`src/rtl/hitor_tdc_pkg.sv`:
```
// Shared types and word-field layout for the HITOR time-to-digital converter.
package hitor_tdc_pkg;

  typedef enum logic [1:0] {
    IDLE    = 2'd0,
    MEASURE = 2'd1,
    PUSH    = 2'd2
  } state_t;

  localparam int ID_MSB    = 31;
  localparam int ID_LSB    = 28;
  localparam int WIDTH_MSB = 27;
  localparam int WIDTH_LSB = 16;
  localparam int TS_MSB    = 15;
  localparam int TS_LSB    = 0;

  localparam logic [11:0] WIDTH_MAX = 12'hFFF;

  function automatic logic [31:0] pack_word(input logic [3:0] id,
                                            input logic [11:0] width,
                                            input logic [15:0] ts);
    logic [31:0] w;
    w = '0;
    w[ID_MSB:ID_LSB]       = id;
    w[WIDTH_MSB:WIDTH_LSB] = width;
    w[TS_MSB:TS_LSB]       = ts;
    return w;
  endfunction

endpackage

```
`src/rtl/hitor_tdc_fifo.sv`:
```
// First-word-fall-through FIFO with a registered head word; pushes while full are refused.
module hitor_tdc_fifo #(
  parameter int DEPTH = 16,
  parameter int DW    = 32
) (
  input  logic          clk,
  input  logic          rst_n,
  input  logic          push,
  input  logic [DW-1:0] din,
  input  logic          pop,
  output logic          full,
  output logic          empty,
  output logic [DW-1:0] dout
);

  localparam int AW = $clog2(DEPTH);

  logic [DW-1:0] mem [DEPTH];
  logic [AW-1:0] wr_ptr_reg, rd_ptr_reg, rd_ptr_inc;
  logic [AW:0]   count_reg;
  logic [DW-1:0] dout_reg;
  logic          push_ok, pop_ok;

  assign full       = (count_reg == (AW+1)'(DEPTH));
  assign empty      = (count_reg == '0);
  assign push_ok    = push & ~full;
  assign pop_ok     = pop & ~empty;
  assign rd_ptr_inc = rd_ptr_reg + AW'(1);
  assign dout       = dout_reg;

  always_ff @(posedge clk) begin
    if (push_ok) mem[wr_ptr_reg] <= din;
  end

  always_ff @(posedge clk or negedge rst_n) begin
    if (!rst_n) begin
      wr_ptr_reg <= '0;
      rd_ptr_reg <= '0;
      count_reg  <= '0;
      dout_reg   <= '0;
    end else begin
      if (push_ok) wr_ptr_reg <= wr_ptr_reg + AW'(1);
      if (pop_ok)  rd_ptr_reg <= rd_ptr_inc;
      case ({push_ok, pop_ok})
        2'b10:   count_reg <= count_reg + (AW+1)'(1);
        2'b01:   count_reg <= count_reg - (AW+1)'(1);
        default: count_reg <= count_reg;
      endcase
      // Head register refills from the next stored word, or straight from din
      // when the incoming word becomes the new head.
      if (pop_ok) begin
        if (count_reg > (AW+1)'(1)) dout_reg <= mem[rd_ptr_inc];
        else if (push_ok)           dout_reg <= din;
      end else if (empty && push_ok) begin
        dout_reg <= din;
      end
    end
  end

endmodule

```
`src/rtl/hitor_tdc.sv`:
```
// HITOR pulse timestamp/width measurement feeding a tagged-word FWFT FIFO.
module hitor_tdc
  import hitor_tdc_pkg::*;
#(
  parameter logic [3:0] IDENTIFIER = 4'b0100,
  parameter int         DEPTH      = 16,
  parameter int         WIDTH_BITS = 12
) (
  input  logic        CLK,
  input  logic        RESETB,
  input  logic        EN,
  input  logic        HITOR,
  input  logic        FIFO_READ,
  output logic        FIFO_EMPTY,
  output logic [31:0] FIFO_DATA,
  output logic [15:0] HIT_CNT,
  output logic [7:0]  LOST_CNT,
  output logic        BUSY
);

  state_t                state_reg, state_next;
  logic                  sync_reg, hs_reg, hs_d_reg;
  logic                  rise, fall;
  logic [15:0]           ts_cnt_reg, ts_reg;
  logic [WIDTH_BITS-1:0] width_reg;
  logic [15:0]           hit_cnt_reg;
  logic [7:0]            lost_cnt_reg;
  logic                  start, inc_width, do_push, fifo_full;

  assign rise = hs_reg & ~hs_d_reg;
  assign fall = ~hs_reg & hs_d_reg;

  always_ff @(posedge CLK or negedge RESETB) begin
    if (!RESETB) begin
      sync_reg   <= 1'b0;
      hs_reg     <= 1'b0;
      hs_d_reg   <= 1'b0;
      ts_cnt_reg <= '0;
      state_reg  <= IDLE;
    end else begin
      sync_reg   <= HITOR;
      hs_reg     <= sync_reg;
      hs_d_reg   <= hs_reg;
      ts_cnt_reg <= ts_cnt_reg + 16'd1;
      state_reg  <= state_next;
    end
  end

  always_comb begin
    state_next = state_reg;
    start      = 1'b0;
    inc_width  = 1'b0;
    do_push    = 1'b0;
    case (state_reg)
      IDLE: begin
        if (rise && EN) begin
          start      = 1'b1;
          state_next = MEASURE;
        end
      end
      MEASURE: begin
        if (!EN)       state_next = IDLE;
        else if (hs_reg) inc_width = 1'b1;
        else if (fall) state_next = PUSH;
      end
      PUSH: begin
        do_push = 1'b1;
        // A new rise landing on the push cycle is accepted back-to-back.
        if (rise && EN) begin
          start      = 1'b1;
          state_next = MEASURE;
        end else begin
          state_next = IDLE;
        end
      end
      default: state_next = IDLE;
    endcase
  end

  always_ff @(posedge CLK or negedge RESETB) begin
    if (!RESETB) begin
      ts_reg       <= '0;
      width_reg    <= '0;
      hit_cnt_reg  <= '0;
      lost_cnt_reg <= '0;
    end else begin
      if (start) begin
        ts_reg      <= ts_cnt_reg;
        width_reg   <= WIDTH_BITS'(1);
        hit_cnt_reg <= hit_cnt_reg + 16'd1;
      end else if (inc_width && width_reg != WIDTH_MAX) begin
        width_reg <= width_reg + WIDTH_BITS'(1);
      end
      if (do_push && fifo_full && lost_cnt_reg != 8'hFF)
        lost_cnt_reg <= lost_cnt_reg + 8'd1;
    end
  end

  hitor_tdc_fifo #(
    .DEPTH (DEPTH),
    .DW    (32)
  ) u_fifo (
    .clk   (CLK),
    .rst_n (RESETB),
    .push  (do_push),
    .din   (pack_word(IDENTIFIER, width_reg, ts_reg)),
    .pop   (FIFO_READ),
    .full  (fifo_full),
    .empty (FIFO_EMPTY),
    .dout  (FIFO_DATA)
  );

  assign HIT_CNT  = hit_cnt_reg;
  assign LOST_CNT = lost_cnt_reg;
  assign BUSY     = (state_reg != IDLE);

endmodule

```
`config.mk`:
```
export PLATFORM = ihp-sg13g2
export DESIGN_NAME = hitor_tdc
export DESIGN_NICKNAME = d
export VERILOG_FILES = /design/src/rtl/hitor_tdc_pkg.sv /design/src/rtl/hitor_tdc_fifo.sv /design/src/rtl/hitor_tdc.sv
export SDC_FILE = /design/constraint.sdc
export NUM_CORES = 1
export LEC_CHECK = 0
export ABC_AREA = 1
export BUFFER_PORTS_ARGS = -buffer_cell sg13g2_buf_2
export CAP_MARGIN = 30
export CORE_MARGIN = 20
export CORE_UTILIZATION = 38
export DETAILED_ROUTE_END_ITERATION = 12
export GPL_TIMING_DRIVEN = 1
export PLACE_DENSITY = 0.61
export SLEW_MARGIN = 25
export SYNTH_ARGS = -nofsm -noshare
export SYNTH_HDL_FRONTEND = slang
export SYNTH_SLANG_ARGS = --single-unit
```
`constraint.sdc`:
```
create_clock -name CLK -period 1.87 [get_ports CLK]
set_input_delay 0.561 -clock CLK [delete_from_list [all_inputs] [get_ports CLK]]
set_output_delay 0.561 -clock CLK [all_outputs]
set_load 0.01 [all_outputs]
```
==> results of run 1 <==
-- metal layers --
layer / track usage / vias to the layer above / routed length [um]
Metal1: - / 10290 / -
Metal2: 0.204 / 9637 / 50500
Metal3: 0.134 / 513 / 42200
Metal4: 0.000594 / 2 / 3030
Metal5: 0 / - / 17
-- power breakdown --
group / total [uW] / switching, uW / internal [uW]
combinational: 5870 / 3970 / 1900
sequential: 17500 / 297 / 17200
clock: 11300 / 3710 / 7600
-- repair_timing --
item                                    in CTS  in global routing
endpoints found under the setup margin       0                 30
resized for setup                            0                  5
setup buffers                                0                  4
-- per-stage QoR --
| step | power, uW | instances | hold slack [ps] | utilization | setup slack (ps) |
|---|---|---|---|---|---|
| after floorplan | 20700 | 2976 | 184 | - | 216 |
| after global placement | 23400 | 3208 | 185 | 0.427 | 35.2 |
| after detailed placement | 23400 | 3208 | 188 | 0.427 | 35.8 |
| after CTS | 34700 | 3306 | 194 | 0.465 | 79.4 |
| after global routing | 35800 | 3310 | 203 | 0.466 | 9.49 |
| final | 34700 | 3310 | 194 | 0.466 | 156 |
-- cell families (layout without fill, tap and decap cells) --
kind of cell / count (synthesis) / in the layout / share of synthesized area
other: 2 / 451 / 0.000321
AND/OR/NAND/NOR: 801 / 801 / 0.141
flip-flops: 563 / 563 / 0.610
XOR/XNOR: 37 / 37 / 0.0119
AO/OA/AOI/OAI: 810 / 810 / 0.173
buffers and inverters: 314 / 648 / 0.0645
-- layout by cell type (no fill, tap or decap) --
master	instances
a21o_1	2
a21oi_1	125
a21oi_2	1
a221oi_1	7
a22oi_1	225
and2_1	2
and3_1	1
buf_1	293
buf_16	98
buf_2	128
buf_4	20
buf_8	24
dfrbpq_1	563
inv_1	75
inv_2	10
nand2_1	484
nand2_2	14
nand2b_1	1
nand3_1	177
nand3b_1	2
nand4_1	5
nor2_1	81
nor2_2	4
nor2b_1	8
nor2b_2	6
nor3_1	7
nor3_2	6
nor4_1	3
o21ai_1	450
tiehi	448
tielo	3
xnor2_1	29
xor2_1	8
-- worst max-delay path by stage --
stage                                           startpoint                           end  cells past startpoint
after floorplan                                         EN       HIT_CNT[12]$_DFFE_PN0P_                     13
after global placement                                  EN       HIT_CNT[12]$_DFFE_PN0P_                     14
after detailed placement                                EN       HIT_CNT[12]$_DFFE_PN0P_                     14
after CTS                  u_fifo.count_reg[0]$_DFFE_PN0P_  u_fifo.mem[15][13]$_DFFE_PP_                     12
after global routing      u_fifo.rd_ptr_reg[1]$_DFFE_PN0P_   u_fifo.dout[14]$_DFFE_PN0P_                     10
final                     u_fifo.rd_ptr_reg[1]$_DFFE_PN0P_   u_fifo.dout[16]$_DFFE_PN0P_                     10
-- critical path: cells and delay by family, from the launching register on --
family	cells	cell delay (ps)
buffers and inverters	3	420
AOI/OAI and AO/OA	3	490
xor gates and xnor gates	1	180
DFF	1	210
and+or+nand+nor	3	280
-- area by class of cell --
class | count | share of cell area
inverter | 85 | 0.00880
multi-input combinational | 1648 | 0.269
timing repair buffer | 465 | 0.0759
clock buffer | 98 | 0.0814
tie | 451 | 0.0599
sequential | 563 | 0.505
==> results_dict.tcl, run 1 <==
set metrics [dict create \
    max_freq_mhz 583 \
    r2r_cells 10 \
    ys_seq_elements 563 \
    wl_per_cell_um 28.9 \
    worst_ep_required_time_ps 2060 \
    regArea_um2 27600 \
    worstHoldStart "sync_reg$_DFF_PN0_" \
    max_stage_delay_ps 280 \
    drv_fanout 1 \
    crit_type "reg2reg" \
    irDropWorstVdd_mv 26.5 \
    core-area_um2 117000 \
    place_area_um2 50100 \
    drv_cap 0 \
    gp_congestion 0.467 \
    p_per_area_nw_per_um2 635 \
    grt_pass1_vias 20766 \
    ys_seq_area_frac 0.610 \
    r2r_start "u_fifo.rd_ptr_reg[1]$_DFFE_PN0P_" \
    fin_crit_sh 0.916 \
    synth_cell_type_count 32 \
    cts_root_buf "buf_16" \
    cts.sinks 563 \
    worstPathCellList "nand2_1 -> inv_1 -> nand2_1 -> xnor2_1 -> inv_1 -> buf_4 -> nand3_1 -> a21oi_1 -> a21oi_1 -> o21ai_1" \
    syn_avg_cell_area_um2 17.9 \
    hold_buffers 0 \
    yosys.cell_count.top_type "dfrbpq_1" \
    rows 90 \
    fin_nets 3307 \
    clkTransAtPathRegs_ps 20 \
    firstDrtPassIters 7 \
    critical_path.max_fanout 7 \
    start_util 0.386 \
    tapCellCount 0 \
    grt_overflow_total 0 \
    drcViolationCount 0 \
    routed_wl_um 95800 \
    syn_area_um2 45200 \
    synthToLayoutAreaGrowth_pct 20.8 \
    hold_viol_final 0 \
    die_area_um2 148000 \
    maxSlewViolCount 0 \
    yosys-top-cells-area "dfrbpq_1 61%, o21ai_1 9.0%, nand2_1 7.8%" \
    skew_ps 6.01 \
    largest_reg_flops 448 \
    ys_top_cells_by_count "563 x dfrbpq_1, 485 x nand2_1, 450 x o21ai_1" \
    r2r-end "u_fifo.dout[16]$_DFFE_PN0P_" \
    setup_tns_ps 0 \
    failed_checks "fanout limit" \
    portBuffers 59 \
    tightest_slew_ps 309 \
    ys.flop_type "dfrbpq_1" \
    multi_input_area_um2 14700 \
    slowest_stage "a21oi_1" \
    vias 20442 \
    min_path_type "reg2reg" \
    groute.usage.overall 0.0828 \
    regToRegSetupSlack_ps 160 \
    tritoncts "done" \
    dieWidth_um 385 \
    setup_viol 0 \
    hold_depth 0 \
    cts_buffer_depth 3 \
    cp-end-kind "flop" \
    numCtsBuffers 88 \
    viasPerCell 6.18 \
    ios 63 \
    p_leak_uw 4.22 \
    drive_gt1_frac 0.0940 \
    antenna_found_initial 0 \
    yosysTopAreaCell "dfrbpq_1" \
    yosysTopAreaCellShare 0.610 \
    cp-start-kind "flop" \
    arrival_ps 1900 \
    min_to "hs_reg$_DFF_PN0_" \
    slew_headroom 0.877 \
    status "complete, but fails checks" \
    die_h_um 385 \
    grt_pass1_wl_um 147000 \
    design_area_um2 54600 \
    clk_latency_ps 330 \
    grt_max_degree 17 \
    yosys_warnings 1 \
    antenna_cells 0 \
    dp_hpwl_um 71900 \
    fill_cells 6763 \
    htree_levels 4 \
    rsz0062_at_grt "false" \
    initialDrtViolationCount 1225 \
    syn_inst 2527 \
    ant_nets 0 \
    layout_min_cycle_time_ps 1710 \
]
Note: power is estimated with default switching activity, not from simulation.
==> run 2: changes to the inputs <==
- PLACE_DENSITY: 0.61 -> 0.63
- clock period: 1.87 -> 1.5 ns (I/O delays scaled with it)
==> run 2 against run 1 <==
Net effect: the run ends with fanout limit, setup timing unresolved; sequential share of layout area is 2.5 points lower; die area stayed put; global-route usage is 0.082 points higher; cell area is 5.2% higher; count of clock-buffer cells in the layout stayed put; worst setup slack worse by 170 ps; fmax is 13% higher; first-iteration DRC count is 8.6% lower.
==> results_dict.tcl, run 2 (synthesis results as in run 1) <==
set metrics [dict create \
    status "complete, but fails checks" \
    failed_checks "fanout limit, setup timing" \
    r2r_start "u_fifo.rd_ptr_reg[1]$_DFFE_PN0P_" \
    power_uw 44800 \
    place_area_um2 51400 \
    wl_per_cell_um 28.7 \
    drv_cap 0 \
    gp_congestion 0.462 \
    irDropWorstVdd_mv 26.9 \
    cts_buffer_depth 3 \
    die_area_um2 148000 \
    layout_min_cycle_time_ps 1520 \
    r2r_cells 13 \
    initialDrtViolationCount 1120 \
    die_h_um 385 \
    rsz0062_at_grt "true" \
    grt_max_degree 17 \
    max_stage_delay_ps 190 \
    fin_nets 3388 \
    tightest_slew_ps 278 \
    grt_pass1_wl_um 146000 \
    p_leak_uw 4.11 \
    tapCellCount 0 \
    start_util 0.386 \
    gr-usage-metal2 0.206 \
    hold_viol_final 0 \
    hold_depth 0 \
    drcViolationCount 0 \
    slew_headroom 0.889 \
    fin_util 0.490 \
    fill_cells 6603 \
    grt_use_metal3 0.134 \
    cts_root_buf "buf_16" \
    max_freq_mhz 660 \
    tritoncts "done" \
    min_path_type "reg2reg" \
    rows 90 \
    drive_gt1_frac 0.154 \
    routed_wl_um 97400 \
    dieWidth_um 385 \
    clk_latency_ps 340 \
    crit_type "reg2reg" \
    place_inst 3253 \
    most-common-layout-cells "557 x dfrbpq_1, 467 x nand2_1, 450 x o21ai_1, 448 x tiehi, 225 x a22oi_1" \
    largest_reg_flops 448 \
    grt_pass1_vias 20437 \
    worstPathCellList "buf_2 -> inv_1 -> nor2_2 -> buf_8 -> buf_16 -> buf_2 -> buf_1 -> a22oi_1 -> nand3_1 -> nand3_1 -> a21oi_2 -> a21oi_1 -> o21ai_1" \
    antenna_found_initial 1 \
    startpoint "u_fifo.rd_ptr_reg[1]$_DFFE_PN0P_" \
    vias 20393 \
    p_per_area_nw_per_um2 780 \
    viasPerCell 6.01 \
    firstDrtPassIters 5 \
    antenna_cells 0 \
    setup_viol 1 \
    skew_ps 18.1 \
    drv_fanout 1 \
    clkTransAtPathRegs_ps 20 \
    core-area_um2 117000 \
    dp_hpwl_um 72100 \
    cp-end-kind "flop" \
    metal4_usage 0.000934 \
    final_common_cell "dfrbpq_1" \
    htree_levels 4 \
    maxSlewViolCount 0 \
    grt-busiest-layer "Metal2" \
    worstHoldStart "sync_reg$_DFF_PN0_" \
    arrival_ps 1720 \
    design_area_um2 57400 \
    ant_nets 0 \
    ios 63 \
    fin_crit_sh 1.01 \
    finalNonFillerCells 3391 \
    grt_overflow_total 0 \
    slowest_stage "dfrbpq_1" \
    cts.sinks 563 \
    synthToLayoutAreaGrowth_pct 27.1 \
    fin_ws_ps -16.0 \
    worst_ep_required_time_ps 1710 \
    cp-start-kind "flop" \
    groute.usage.overall 0.0836 \
    critical_path.max_fanout 4 \
    portBuffers 59 \
    numCtsBuffers 88 \
]
==> run 2: cell count changes in the layout (fill, tap and decap cells not counted), sizes merged <==
cell and change:
buf +81
==> run 2: cell type report <==
| class | count | area [um2] | share of cell area |
|---|---|---|---|
| Clock buffer | 98 | 4450 | 0.0774 |
| Multi-Input combinational cell | 1648 | 14900 | 0.260 |
| Sequential cell | 563 | 27600 | 0.480 |
| Inverter | 85 | 492 | 0.00856 |
| Tie cell | 451 | 3270 | 0.0570 |
| Timing Repair Buffer | 546 | 6730 | 0.117 |
==> run 2: stage by stage <==
| step | TNS, ps | hold slack, ps | worst slack [ps] |
|---|---|---|---|
| 2_1_floorplan | 0 | 184 | 7.88 |
| 3_3_place_gp | -1600 | 187 | -143 |
| 6_report | -16.0 | 193 | -16.0 |
| 4_1_cts | -0.480 | 126 | -0.480 |
| 5_1_grt | -2540 | 74.9 | -82.4 |
| 3_5_place_dp | -3290 | 187 | -181 |
==> run 2: routing by layer <==
metal	vias up	part of all wire	routed length, um
Metal5	-	0	0
Metal4	0	0.036	3480
Metal3	466	0.43	42200
Metal2	9459	0.53	51700
Metal1	10468	-	-
==> run 2: critical path: cells and delay by family, from the launching register on <==
| kind | cells | cell delay, ps |
|---|---|---|
| buffers and inverters | 6 | 570 |
| AOI/OAI and AO/OA | 4 | 350 |
| and+or+nand+nor | 3 | 280 |
| DFF | 1 | 190 |
==> run 2: path summary, 6_finish.rpt <==
kind,to,slack [ps]
worst max-delay path,u_fifo.dout[4]$_DFFE_PN0P_,-20
worst min-delay path,hs_reg$_DFF_PN0_,190
worst max register to register,u_fifo.dout[4]$_DFFE_PN0P_,-20
worst min register to register,hs_reg$_DFF_PN0_,190
max in group asynchronous,u_fifo.dout[4]$_DFFE_PN0P_,640
min in group asynchronous,ts_cnt_reg[11]$_DFF_PN0_,390
==> run 2: timing repair <==
item,CTS,global route
hold buffers,0,0
gates resized for setup,24,226
pin swaps,1,29
endpoints found under the setup margin,112,362
cloned,0,0
setup buffers,3,41
==> run 2: report_power, final <==
part           switching (uW)  internal [uW]
clock                    4640           9480
combinational            5030           3750
sequential                438          21500
total                   10100          34700
==> run 3: changes to the inputs <==
- PLACE_DENSITY: 0.63 -> unset
- PLACE_DENSITY_LB_ADDON: unset -> 0.08
==> run 3 against run 2 <==
Net effect: the flow finishes with violations (fanout limit); sequential share of layout area barely moved; non-clock buffer count rose by 18; wire length rose by 3.5%; critical path depth rose by 5; via count fell by 0.52%; sequential cell count did not move; utilization barely moved.
==> results_dict.tcl, run 3 (synthesis results as in run 1) <==
set metrics [dict create \
    grt_pass1_vias 20858 \
    maxSlewViolCount 0 \
    rsz0062_at_grt "true" \
    clkTransAtPathRegs_ps 20 \
    die_area_um2 148000 \
    slew_headroom 0.900 \
    drt-metal2-wl_um 53700 \
    place_inst 3281 \
    antenna_cells 0 \
    irDropWorstVdd_mv 21.6 \
    skew_ps 7.38 \
    die_h_um 385 \
    antenna_found_initial 0 \
    initialDrtViolationCount 956 \
    hold_viol_final 0 \
    critical_path.max_fanout 2 \
    core-area_um2 117000 \
    gp_congestion 0.467 \
    tightest_slew_ps 250 \
    fill_cells 6703 \
    clk_latency_ps 340 \
    worst_ep_required_time_ps 1720 \
    dieWidth_um 385 \
    numCtsBuffers 88 \
    htree_levels 4 \
    tapCellCount 0 \
    failed_checks "fanout limit" \
    viasPerCell 5.95 \
    vias 20287 \
    cp-end-kind "flop" \
    final_common_cell "dfrbpq_1" \
    synthToLayoutAreaGrowth_pct 26.9 \
    rows 90 \
    setup_viol 0 \
    fin_crit_sh 0.995 \
    crit_type "reg2reg" \
    largest_reg_flops 448 \
    drcViolationCount 0 \
    firstDrtPassIters 4 \
    drv_cap 0 \
    ant_nets 0 \
    finalNonFillerCells 3409 \
    portBuffers 59 \
    dp_hpwl_um 75900 \
    p_per_area_nw_per_um2 796 \
    grt_pass1_wl_um 151000 \
    cp-start-kind "flop" \
    min_path_type "reg2reg" \
    p_leak_uw 4.10 \
    most-common-layout-cells "558 x dfrbpq_1, 472 x nand2_1, 450 x o21ai_1, 448 x tiehi, 229 x buf_1" \
    groute.usage.overall 0.0873 \
    routed_wl_um 101000 \
    layout_min_cycle_time_ps 1490 \
    fin_nets 3406 \
    wl_per_cell_um 29.6 \
    wl_metal3_um 45200 \
    whs_ps 195 \
    drive_gt1_frac 0.154 \
    max_freq_mhz 670 \
    status "complete, but fails checks" \
    hold_depth 0 \
    grt_max_degree 17 \
    cts.sinks 563 \
    start_util 0.386 \
    arrival_ps 1710 \
    grt_overflow_total 0 \
    cts_root_buf "buf_16" \
    r2r_cells 18 \
    drv_fanout 1 \
    tritoncts "done" \
    cts_buffer_depth 3 \
    hold_buffers 0 \
    metal4_wirelength_um 1900 \
    ios 63 \
]
==> run 3: what timing repair did <==
item / CTS / global route
pin swaps: 1 / 39
endpoints found under the setup margin: 126 / 353
gates resized for setup: 23 / 115
setup buffers: 3 / 29
==> run 3: critical path: stages, from the launching register on <==
cell and delay, ps:
dfrbpq_2 180, nor2_2 60, nand3_1 90, inv_1 70
buf_1 70, buf_1 60, buf_1 60, buf_1 60
buf_1 80, buf_1 80, buf_1 70, buf_1 60
buf_1 70, buf_1 80, buf_1 70, buf_1 80
a21oi_2 50, nand2_1 40, o21ai_1 40
==> run 3: final cells by class <==
cell class              instances  area [um2]  area share
multi-input cells            1648       14900       0.260
inverters                      85         499     0.00869
flip-flops and latches        563       27600       0.481
clock buffers                  98        4450      0.0774
tie cells                     451        3270      0.0570
repair buffers                564        6690       0.117
==> run 3: power breakdown <==
part | internal (uW) | switching (uW) | total, uW
Combinational | 4240 | 5440 | 9680
Sequential | 21500 | 353 | 21800
Clock | 9480 | 4700 | 14200
Total | 35200 | 10500 | 45700
==> run 3: per-stage QoR <==
step                      area, um2   util  power, uW  setup WS [ps]  setup TNS [ps]
final                         57400  0.490      45700           8.11               0
after global routing          57400  0.490      47400          -99.9            -906
after CTS                     56500  0.482      45300          -6.64           -13.5
after detailed placement      52000  0.443      30900           -126           -7110
after global placement        52000  0.443      30900           -124           -4210
after floorplan               48500      -      25800           7.88               0
==> run 3: routing by layer <==
| metal | global-route usage | up-vias | share of wire |
|---|---|---|---|
| Metal1 | - | 10502 | - |
| Metal2 | 0.210 | 9501 | 0.53 |
| Metal3 | 0.144 | 282 | 0.45 |
| Metal4 | 0.00164 | 2 | 0.019 |
| Metal5 | 0 | - | 0.00012 |
==> run 3: worst paths after layout <==
path / end / start / slack [ps]
worst min register to register: hs_reg$_DFF_PN0_ / sync_reg$_DFF_PN0_ / 200
worst min-delay path: hs_reg$_DFF_PN0_ / sync_reg$_DFF_PN0_ / 200
min in group asynchronous: HIT_CNT[3]$_DFFE_PN0P_ / RESETB / 390
max in group asynchronous: u_fifo.dout[24]$_DFFE_PN0P_ / RESETB / 590
worst max register to register: u_fifo.count_reg[4]$_DFFE_PN0P_ / u_fifo.count_reg[1]$_DFFE_PN0P_ / 8
worst max-delay path: u_fifo.count_reg[4]$_DFFE_PN0P_ / u_fifo.count_reg[1]$_DFFE_PN0P_ / 8
